==> src/rtl/display_pkg.sv <==
// Shared definitions for the multiplexed 7-segment message display:
// active-low glyphs, the code-to-message table, code constants and the
// digit-scan state type.
package display_pkg;

  // Glyphs, active-low, bit order {g,f,e,d,c,b,a}
  localparam logic [6:0] GLY_A     = 7'h08;
  localparam logic [6:0] GLY_C     = 7'h46;
  localparam logic [6:0] GLY_E     = 7'h06;
  localparam logic [6:0] GLY_F     = 7'h0E;
  localparam logic [6:0] GLY_G     = 7'h42;
  localparam logic [6:0] GLY_H     = 7'h09;
  localparam logic [6:0] GLY_I     = 7'h79;
  localparam logic [6:0] GLY_L     = 7'h47;
  // There is no true M on seven segments; a, c and e together read as one.
  localparam logic [6:0] GLY_M     = 7'h6A;
  localparam logic [6:0] GLY_N     = 7'h48;
  localparam logic [6:0] GLY_O     = 7'h40;
  localparam logic [6:0] GLY_P     = 7'h0C;
  localparam logic [6:0] GLY_R     = 7'h2F;
  localparam logic [6:0] GLY_T     = 7'h07;
  localparam logic [6:0] GLY_U     = 7'h41;
  localparam logic [6:0] GLY_DASH  = 7'h3F;
  localparam logic [6:0] GLY_BLANK = 7'h7F;

  // Message codes with special meaning
  localparam logic [3:0] COD_OCIO = 4'h0;
  localparam logic [3:0] COD_ERRO = 4'hF;

  // Messages packed {D3,D2,D1,D0}, D3 is the leftmost digit
  localparam logic [27:0] MSG_DASH = {GLY_DASH, GLY_DASH, GLY_DASH, GLY_DASH};
  localparam logic [27:0] MSG_CAFE = {GLY_C, GLY_A, GLY_F, GLY_E};
  localparam logic [27:0] MSG_LEIT = {GLY_L, GLY_E, GLY_I, GLY_T};
  localparam logic [27:0] MSG_CHOC = {GLY_C, GLY_H, GLY_O, GLY_C};
  localparam logic [27:0] MSG_AGUA = {GLY_A, GLY_G, GLY_U, GLY_A};
  localparam logic [27:0] MSG_PAGO = {GLY_P, GLY_A, GLY_G, GLY_O};
  localparam logic [27:0] MSG_TROC = {GLY_T, GLY_R, GLY_O, GLY_C};
  localparam logic [27:0] MSG_PRON = {GLY_P, GLY_R, GLY_O, GLY_N};
  localparam logic [27:0] MSG_FIM  = {GLY_F, GLY_I, GLY_M, GLY_BLANK};
  localparam logic [27:0] MSG_ERRO = {GLY_E, GLY_R, GLY_R, GLY_O};

  // Code-indexed message table; the concatenation lists entry 15 first
  localparam logic [15:0][27:0] MSG_TABLE = {
    MSG_ERRO,                                         // F
    MSG_DASH, MSG_DASH, MSG_DASH,                     // E D C
    MSG_DASH, MSG_DASH, MSG_DASH,                     // B A 9
    MSG_FIM,  MSG_PRON, MSG_TROC, MSG_PAGO,           // 8 7 6 5
    MSG_AGUA, MSG_CHOC, MSG_LEIT, MSG_CAFE,           // 4 3 2 1
    MSG_DASH                                          // 0
  };

  // Digit-scan states; the encoding equals the digit index
  typedef enum logic [1:0] {
    D0 = 2'd0,
    D1 = 2'd1,
    D2 = 2'd2,
    D3 = 2'd3
  } digit_e;

  // Scan order runs left to right: D3, D2, D1, D0, then back to D3
  function automatic digit_e next_digit(input digit_e d);
    case (d)
      D3:      return D2;
      D2:      return D1;
      D1:      return D0;
      default: return D3;
    endcase
  endfunction

  // Active-low one-hot anode enable for a digit
  function automatic logic [3:0] anode_of(input digit_e d);
    case (d)
      D3:      return 4'b0111;
      D2:      return 4'b1011;
      D1:      return 4'b1101;
      default: return 4'b1110;
    endcase
  endfunction

endpackage

==> src/rtl/display_scan_decoder_glyph_rom.sv <==
// Combinational lookup of the glyph shown on one digit of a message.
module glyph_rom
  import display_pkg::*;
(
  input  logic [3:0] code,
  input  logic [1:0] digit,
  output logic [6:0] glyph
);

  logic [27:0] entry;

  // Select the message for the code, then the slice for the digit
  always_comb begin
    entry = MSG_TABLE[code];
    glyph = GLY_BLANK;
    case (digit)
      2'd3:    glyph = entry[27:21];
      2'd2:    glyph = entry[20:14];
      2'd1:    glyph = entry[13:7];
      default: glyph = entry[6:0];
    endcase
  end

endmodule

==> src/rtl/display_scan_decoder.sv <==
// Drives the 4-digit multiplexed 7-segment display from the 4-bit message
// code: captures the code, scans the digits on a prescaled tick and blinks
// the error message.
module display_scan_decoder
  import display_pkg::*;
#(
  parameter int SCAN_DIV    = 50000,
  parameter int BLINK_TICKS = 250
) (
  input  logic       clock,
  input  logic       reset,
  input  logic [3:0] bitsDisplay,
  output logic [6:0] segmentos,
  output logic [3:0] anodos,
  output logic       erro
);

  localparam int PW = (SCAN_DIV > 1) ? $clog2(SCAN_DIV) : 1;
  localparam int BW = (BLINK_TICKS > 1) ? $clog2(BLINK_TICKS) : 1;
  localparam logic [PW-1:0] PRESC_LAST = PW'(SCAN_DIV - 1);
  localparam logic [BW-1:0] BLINK_LAST = BW'(BLINK_TICKS - 1);

  logic [3:0]    code_q, code_d;
  logic          erro_q, erro_d;
  logic [PW-1:0] presc_q, presc_d;
  digit_e        digit_q, digit_d;
  logic [BW-1:0] blink_cnt_q, blink_cnt_d;
  logic          blink_on_q, blink_on_d;
  logic [3:0]    anodos_q, anodos_d;
  logic [6:0]    segmentos_q, segmentos_d;

  logic          scan_tick;
  logic          restart;
  logic [6:0]    rom_glyph;

  // The glyph is looked up with the incoming code so that a code change
  // landing on a scan tick is shown straight away.
  glyph_rom u_glyph_rom (
    .code  (bitsDisplay),
    .digit (digit_q),
    .glyph (rom_glyph)
  );

  // Next-state logic for prescaler, digit scan, blink and output registers.
  // digit_q names the digit that is lit on the next scan tick.
  always_comb begin
    scan_tick   = (presc_q == PRESC_LAST);
    restart     = (bitsDisplay != code_q);

    code_d      = bitsDisplay;
    erro_d      = (bitsDisplay == COD_ERRO);
    presc_d     = scan_tick ? '0 : presc_q + PW'(1);

    digit_d     = digit_q;
    blink_cnt_d = blink_cnt_q;
    blink_on_d  = blink_on_q;
    anodos_d    = anodos_q;
    segmentos_d = segmentos_q;

    // A new message always restarts visible; only the error message blinks
    if (restart || (code_q != COD_ERRO)) begin
      blink_cnt_d = '0;
      blink_on_d  = 1'b1;
    end else if (scan_tick) begin
      if (blink_cnt_q == BLINK_LAST) begin
        blink_cnt_d = '0;
        blink_on_d  = ~blink_on_q;
      end else begin
        blink_cnt_d = blink_cnt_q + BW'(1);
      end
    end

    // The scan keeps advancing while dark so the phase is never lost
    if (scan_tick) begin
      digit_d = next_digit(digit_q);
      if (restart || blink_on_q) begin
        anodos_d    = anode_of(digit_q);
        segmentos_d = rom_glyph;
      end else begin
        anodos_d    = 4'hF;
        segmentos_d = GLY_BLANK;
      end
    end
  end

  // State and registered outputs, asynchronously cleared
  always_ff @(posedge clock or posedge reset) begin
    if (reset) begin
      code_q      <= COD_OCIO;
      erro_q      <= 1'b0;
      presc_q     <= '0;
      digit_q     <= D3;
      blink_cnt_q <= '0;
      blink_on_q  <= 1'b1;
      anodos_q    <= 4'hF;
      segmentos_q <= GLY_BLANK;
    end else begin
      code_q      <= code_d;
      erro_q      <= erro_d;
      presc_q     <= presc_d;
      digit_q     <= digit_d;
      blink_cnt_q <= blink_cnt_d;
      blink_on_q  <= blink_on_d;
      anodos_q    <= anodos_d;
      segmentos_q <= segmentos_d;
    end
  end

  assign segmentos = segmentos_q;
  assign anodos    = anodos_q;
  assign erro      = erro_q;

endmodule

==> config.mk <==
export PLATFORM = ihp-sg13g2
export DESIGN_NAME = display_scan_decoder
export DESIGN_NICKNAME = d
export VERILOG_FILES = /design/src/rtl/display_pkg.sv /design/src/rtl/display_scan_decoder_glyph_rom.sv /design/src/rtl/display_scan_decoder.sv
export SDC_FILE = /design/constraint.sdc
export NUM_CORES = 1
export LEC_CHECK = 0
export BUFFER_PORTS_ARGS = -buffer_cell sg13g2_buf_2
export CORE_UTILIZATION = 28
export DETAILED_ROUTE_END_ITERATION = 8
export SLEW_MARGIN = 20
export SYNTH_ARGS = -nofsm -noshare
export SYNTH_HDL_FRONTEND = slang
export SYNTH_HIERARCHICAL = 1
export SYNTH_SLANG_ARGS = --single-unit
==> constraint.sdc <==
create_clock -name clock -period 1.6 [get_ports clock]
set_input_delay 0.32 -clock clock [delete_from_list [all_inputs] [get_ports clock]]
set_output_delay 0.32 -clock clock [all_outputs]
set_load 0.03 [all_outputs]
==> results of run 1 <==
## power groups by stage
stage	clock, uW	sequential (uW)	combinational, uW
floorplan	0	1420	63.2
global placement	0	1420	81.5
detailed placement	0	1420	83.6
CTS	462	1400	83.7
global route	507	1400	93.5
finish	447	1400	83.0
## routing by layer
layer / wire (um) / vias up / track usage [%]
Metal2: 4100 / 893 / 10.7
Metal3: 3020 / 49 / 6.04
Metal1: - / 1091 / -
Metal4: 229 / 0 / 0.0695
Metal5: 0 / - / 0
## layout by cell type (no fill, tap or decap), types with 2 or more instances in the layout
cell / instances
a21o_1: 2
a21oi_1: 17
a221oi_1: 4
a22oi_1: 7
and2_1: 5
and3_1: 3
and4_1: 3
buf_1: 28
buf_2: 21
buf_4: 10
dfrbpq_1: 43
inv_1: 29
nand2_1: 16
nand2b_1: 5
nand3_1: 12
nand3b_1: 3
nand4_1: 9
nor2_1: 26
nor2b_1: 3
nor3_1: 3
nor4_1: 2
o21ai_1: 32
or2_1: 6
or3_1: 2
or3_2: 5
or4_1: 4
xnor2_1: 17
xor2_1: 7
## worst paths after layout
kind,from,endpoint,depth (start not counted)
hold / removal,bitsDisplay[0],code_q[0],1
hold reg to reg,presc_q[11],presc_q[11],1
min in group asynchronous,reset,presc_q[15],2
setup / recovery,digit_q[0],segmentos[2],8
max in group asynchronous,reset,erro,4
setup reg to reg,digit_q[0],segmentos[2],8
## worst max-delay path, cell delays in order (launching register included)
cell      delay (ps)
dfrbpq_1         200
inv_1            110
buf_1            180
buf_1            170
a21o_1           130
o21ai_1           50
a221oi_1         190
or3_2            160
o21ai_1           40
## cells by family (layout without fill, tap and decap cells)
family	Yosys count	count (layout)	synth area share (%)
and+or+nand+nor	110	110	23.4
xor gates and xnor gates	24	24	7.73
AOI/OAI and AO/OA	62	62	13.4
buffers and inverters	40	89	8.70
DFF	43	43	46.8
## state kept, by name, summed over array words and instances (netlist names)
name / cells
presc_q: 16
segmentos: 7
blink_cnt_q: 8
digit_q: 2
blink_on_q: 1
erro: 1
anodos: 4
code_q: 4
## stage by stage
stage          worst slack, ps  util (%)  hold slack (ps)  total power, uW
2_1_floorplan              322         -              268             1490
3_3_place_gp               257      29.6              281             1500
3_5_place_dp               231      29.6              287             1500
4_1_cts                    250      30.6              194             1950
5_1_grt                    111      30.6              177             2000
6_report                   251      30.6              204             1930
## final cells by class
class                      count  area [um^2]
clock buffer                   9          131
clock inverter                 5         27.2
fill                        1077        10900
inverter                      25          142
multi-input combinational    196         2010
sequential                    43         2110
timing repair buffer          50          408
==> impl_metrics.ini, run 1 <==
[routing]
route.detailed.drc = 0
ant_nets = 0
drt_iter0_drc = 92
routed_wl_mm = 7.36
avgRoutedWirePerCell_um = 22.4
first_pass_iters = 4
route.vias.total = 2033
via_per_inst = 6.20

[placement]
dp_cells = 314
placedInstanceArea_um2 = 4660
io_buffers = 17
dp_hpwl_mm = 5.80
gp_congestion = 0.449

[synthesis]
seq_area_frac_synth_pct = 46.8
synthTopCellsByArea = dfrbpq_1 (47%), o21ai_1 (6.4%), xnor2_1 (5.5%)
avgSynthCellArea_um2 = 16.1
yosysTopAreaCellShare_pct = 46.8
ys_ff_latch = 43
synthDistinctLibCells = 34
synth.most_common_cell = dfrbpq_1
synth_cells = 279
synthFlopType = dfrbpq_1
netlist.top_cell.by_area = dfrbpq_1
synth_common_cells = dfrbpq_1 (43), o21ai_1 (32), nor2_1 (26)
synth_warnings = 4
synth_area_um2 = 4510
syn_nets = 285

[power_and_ir_drop]
p_leak_uw = 0.696
pwr-share-clk_pct = 23.1
p_per_area_nw_per_um2 = 401
p_sw_uw = 287
ir_drop_uv = 3900
switching_share_pct = 14.8
comb_power_share_pct = 4.3
p_int_uw = 1650
seqPwrFrac_pct = 72.6

[run]
maxCapViolations = 0

[sta]
maxSlewViolCount = 0
max_slew.worst_pin.slew_ps = 338
hold_violations = 0
grt_setup_unrepaired = false
maxSlewHeadroom_pct = 86.5
fin_crit_sh_pct = 84.3
tns_ps = 0
drv_fanout = 0
fmaxAchievable_mhz = 741
setup_viol = 0
fin_skew_ps = 5.12
min_period_ps = 1350

[cells_and_area]
diodes = 0
final_cells = 328
fin_nets = 331
design_area_um2 = 4820
drive_gt1_share_pct = 12.2
syn2layout_area_growth_pct = 7.01

[floorplan]
die_w_um = 162
row_count = 33
num_tap_cells = 0
ios = 18
initial_core_util_pct = 28.6
die-height_um = 162
fp.dieArea_um2 = 26200
core_area_um2 = 15700

[setup_path]
required_ps = 1710
path_class = register to register
worstSetupEndpointType = register
crit_path_start_kind = register
path_max_fanout = 6
r2r_slack_ps = 250
critPathArrivalTime_ps = 1460

[grt]
grt_pass1_wl_mm = 12.4
grt_max_degree = 9
grt_overflow = 0
first_global_vias = 2076
antenna_found_initial = 0
grtUsageTotal_pct = 4.06

[clock_network]
clkLatencyLatePin_ps = 230
htree_levels = 3
clk_path_buf_depth = 2
clk_pin_slew_ps = 50
cts.sinks = 43
cts_setup_buffers = 0
clock-root-buffer = buf_4
cts_buffers = 9
cts_resized = 0
cts_tree = built
hold_buffers = 0

[status]
status = finished, final reports clean

[min_path]
hold_path.class = primary input to register
Note: power is estimated with default switching activity, not from simulation.
==> run 2: changes to the inputs <==
Clock period 1.6 ns to 1.3 ns, I/O delays scaled along.
==> run 2 against run 1 <==
Cell count up 4.0%. Clock skew down 2.5 ps. Sequential share of layout area down 1.6 points.
==> impl_metrics.ini, run 2 (synthesis results as in run 1) <==
[sta]
max_slew.worst_pin.slew_ps = 263
drv_fanout = 0
maxSlewViolCount = 0
fin_crit_sh_pct = 93.1
setup_ws_ps = 90.3
min_period_ps = 1210
fin_skew_ps = 2.64
hold_violations = 0
setup_viol = 0
fmaxAchievable_mhz = 827
tns_ps = 0
grt_setup_unrepaired = false
maxSlewHeadroom_pct = 89.5

[setup_path]
crit_path_start_kind = register
path_class = register to register
critPathArrivalTime_ps = 1310
worstSetupEndpointType = register
required_ps = 1400
path_max_fanout = 7

[routing]
route.vias.total = 2080
drt_iter0_drc = 132
routed_wl_mm = 7.46
via_per_inst = 6.10
avgRoutedWirePerCell_um = 21.9
route.detailed.drc = 0
first_pass_iters = 4
ant_nets = 0

[floorplan]
core_area_um2 = 15700
num_tap_cells = 0
row_count = 33
die_w_um = 162
fp.dieArea_um2 = 26200
initial_core_util_pct = 28.6
die-height_um = 162
ios = 18

[grt]
grt_overflow = 0
grt_pass1_wl_mm = 12.6
first_global_vias = 2169
grt_max_degree = 9
antenna_found_initial = 0
grtUsageTotal_pct = 4.13

[status]
status = finished, final reports clean

[cells_and_area]
fillers = 1061
layout_common_cells = dfrbpq_1 (43), o21ai_1 (32), buf_1 (29)
fin_nets = 344
final_core_util_pct = 31.8
syn2layout_area_growth_pct = 11.0
drive_gt1_share_pct = 15.8
top_register = presc_q
largest_reg_flops = 16
final_common_cell = dfrbpq_1
diodes = 0

[clock_network]
clk_path_buf_depth = 2
hold_buffers = 0
htree_levels = 3
cts_buffers = 9
cts_tree = built
cts.sinks = 43
clkLatencyLatePin_ps = 230
clk_pin_slew_ps = 40
clock-root-buffer = buf_4

[power_and_ir_drop]
p_leak_uw = 0.689
ir_drop_uv = 14000
p_per_area_nw_per_um2 = 479

[placement]
dp_hpwl_mm = 5.76
post-place-ws_ps = 62.7
io_buffers = 17
gp_congestion = 0.448

[min_path]
hold_path.class = primary input to register

[run]
maxCapViolations = 0
## run 2: worst paths after layout
path,start,endpoint,slack [ps],depth (start not counted)
setup reg to reg,presc_q[3],blink_cnt_q[4],90,7
setup / recovery,presc_q[3],blink_cnt_q[4],90,7
hold / removal,bitsDisplay[0],code_q[0],170,1
hold reg to reg,segmentos[4],segmentos[4],300,2
max in group asynchronous,reset,segmentos[1],630,4
min in group asynchronous,reset,presc_q[3],270,2
## run 2: area by class of cell
type	count	area (um^2)	area share [%]
Sequential cell	43	2110	42.1
Multi-Input combinational cell	196	2010	40.2
Timing Repair Buffer	63	584	11.7
Inverter	25	143	2.87
Clock buffer	9	131	2.61
Clock inverter	5	27.2	0.544
## run 2: worst max-delay path, cell delays in order, from the launching register on
cell      delay [ps]
dfrbpq_1         190
nand4_1          130
buf_4            120
nor4_2           150
and2_2           170
buf_4            110
nand4_1          120
a21oi_1          100
## run 2: layer usage
metal   up-vias  routed length [um]  global-route usage (%)  part of all wire, %
Metal1     1114                   -                       -                    -
Metal2      928                4100                    10.9                   55
Metal3       38                3150                    6.23                   42
Metal4        0                 216                       0                  2.9
Metal5        -                   0                       0                    0
## run 2: timing repair
item	4_1_cts	5_1_grt
setup endpoints to repair	0	11
setup buffers	0	1
resized for setup	0	4
## run 2: report_power, final
part | internal (uW) | switching [uW] | total (uW)
logic | 43.3 | 67.7 | 111
clock network | 266 | 289 | 555
registers | 1730 | 2.53 | 1730
total | 2030 | 359 | 2390
## run 2: stage by stage
step                hold slack [ps]  cells  area (um^2)  power [uW]
CTS                             158    340         4990        2420
detailed placement              291    326         4830        1860
finish                          167    341         5000        2390
global route                    149    341         5000        2480
floorplan                       268    279         4510        1830
global placement                284    326         4830        1860
==> run 3: changes to the inputs <==
Settings changed: BUFFER_PORTS_ARGS -buffer_cell sg13g2_buf_2 to default, DONT_BUFFER_PORTS from default to 1, TNS_END_PERCENT from default to 100.
==> run 3 against run 2 <==
Core utilization fell by 1.8 points. Sequential power about the same. Hold slack got worse by 110 ps. First-iteration DRC count up 6.1%. Cell count decreased by 8.8%. Worst setup slack got worse by 9.7 ps. Combinational power fell by 32%. Via count down 3.5%. Largest power group unchanged. Highest routed layer unchanged.
==> impl_metrics.ini, run 3 (synthesis results as in run 1) <==
[status]
status = finished, final reports clean

[min_path]
hold_path.startpoint = bitsDisplay[0]
hold_end = code_q[0]
whs_path_depth = 0
hold_path.class = primary input to register

[placement]
io_buffers = 0
gp_congestion = 0.450
dp_hpwl_mm = 5.57
post-place-ws_ps = -18.8

[floorplan]
fp.dieArea_um2 = 26200
initial_core_util_pct = 28.6
num_tap_cells = 0
core_area_um2 = 15700
row_count = 33
ios = 18
die_w_um = 162
die-height_um = 162

[setup_path]
crit_path_start_kind = register
path_max_fanout = 6
r2r_slack_ps = 80
worstSetupEndpointType = register
required_ps = 1400
reg2reg_from = presc_q[2]
critPathTopFamily = simple AND/OR/NAND/NOR gates
path_class = register to register
critPathArrivalTime_ps = 1320
reg2reg_depth = 6
critPathMaxStageDelay_ps = 210
critPathSlowestCell = dfrbpq_1
r2r_end = blink_cnt_q[3]
crit_buf_inv = 1
cp_cell_sequence = nand4_1, nor4_2, and2_2, buf_1, nand3b_1, a21oi_1

[sta]
hold_violations = 0
min_period_ps = 1220
max_slew.worst_pin.slew_ps = 209
fin_skew_ps = 9.05
maxSlewHeadroom_pct = 91.7
drv_fanout = 0
setup_ws_ps = 80.6
grt_setup_unrepaired = true
fmaxAchievable_mhz = 820
maxSlewViolCount = 0
fin_crit_sh_pct = 93.8
setup_viol = 0
hold_slack_ps = 61.0

[grt]
metal4_usage_pct = 0.139
grt_max_degree = 23
use_metal3_pct = 5.84
grt_overflow = 0
antenna_found_initial = 0
grtUsageTotal_pct = 4.01
first_global_vias = 1949
grt_pass1_wl_mm = 12.1
busiest_layer = Metal2
grtUsagemetal2_pct = 10.6

[routing]
first_pass_iters = 4
ant_nets = 0
avgRoutedWirePerCell_um = 24.2
routed_wl_mm = 7.53
drt_iter0_drc = 140
route.vias.total = 2007
route.detailed.drc = 0
via_per_inst = 6.45

[cells_and_area]
layout_common_cells = dfrbpq_1 (43), o21ai_1 (32), inv_1 (27)
largest_reg_flops = 16
diodes = 0
fin_nets = 314
final_common_cell = dfrbpq_1
drive_gt1_share_pct = 10.3
top_register = presc_q
syn2layout_area_growth_pct = 4.55

[clock_network]
cts_tree = built
cts.sinks = 43
clk_path_buf_depth = 2
clk_pin_slew_ps = 40
cts_setup_buffers = 0
htree_levels = 3
cts_buffers = 9
clkLatencyLatePin_ps = 230
clock-root-buffer = buf_4
hold_buffers = 0

[power_and_ir_drop]
p_leak_uw = 0.706
p_per_area_nw_per_um2 = 504
ir_drop_uv = 5280

[run]
maxCapViolations = 0
-- run 3: cell count changes in the layout (fill, tap and decap cells not counted) --
cell,delta
buf_1,-5
buf_2,-19
buf_4,-4
buf_8,-2
inv_1,-1
inv_2,+1
nor4_1,-2
nor4_2,+2
-- run 3: layout make-up --
class                           instances  area, um^2
Fill cell                            1053       11000
Sequential cell                        43        2110
Multi-Input combinational cell        196        2030
Timing Repair Buffer                   33         270
Inverter                               25         145
Clock buffer                            9         131
Clock inverter                          5        27.2
-- run 3: how the worst max path moves through the flow --
stage	start	cells past startpoint	to	slack, ps
4_1_cts	presc_q[2]	6	blink_cnt_q[3]	30
5_1_grt	presc_q[2]	6	blink_cnt_q[3]	-30
3_3_place_gp	presc_q[10]	6	blink_cnt_q[3]	30
3_5_place_dp	presc_q[10]	6	blink_cnt_q[3]	-20
2_1_floorplan	presc_q[0]	6	segmentos[0]	60
6_report	presc_q[2]	6	blink_cnt_q[3]	80
-- run 3: repair_timing --
| action | 4_1_cts | 5_1_grt |
|---|---|---|
| cloned | 0 | 0 |
| gates resized for setup | 1 | 4 |
| endpoints found under the hold margin | 0 | 0 |
| endpoints found under the setup margin | 2 | 13 |
| pin swaps | 0 | 2 |
-- run 3: worst reg2reg max path, stage delays in order, from the launching register on --
cell and delay (ps):
dfrbpq_1 210, nand4_1 170, nor4_2 190, and2_2 210, buf_1 120, nand3b_1 110
a21oi_1 90
-- run 3: metal layers --
metal | part of all wire [%] | up-vias | wire length, um
Metal4 | 3.6 | 0 | 268
Metal5 | 0 | - | 0
Metal1 | - | 1047 | -
Metal3 | 41 | 58 | 3100
Metal2 | 55 | 902 | 4160
-- run 3: per-stage QoR --
step / utilization (%) / area [um^2] / power (uW) / std cells / TNS (ps)
global placement: 28.7 / 4530 / 1820 / 297 / 0
detailed placement: 28.7 / 4530 / 1820 / 297 / -18.8
finish: 29.9 / 4710 / 2370 / 311 / 0
floorplan: - / 4510 / 1830 / 279 / 0
CTS: 29.8 / 4690 / 2390 / 311 / 0
global route: 29.9 / 4710 / 2450 / 311 / -31.0
-- run 3: power by group --
group / internal (uW) / switching [uW] / total, uW
combinational: 28.4 / 47.4 / 75.9
sequential: 1720 / 3.25 / 1730
clock: 266 / 302 / 569
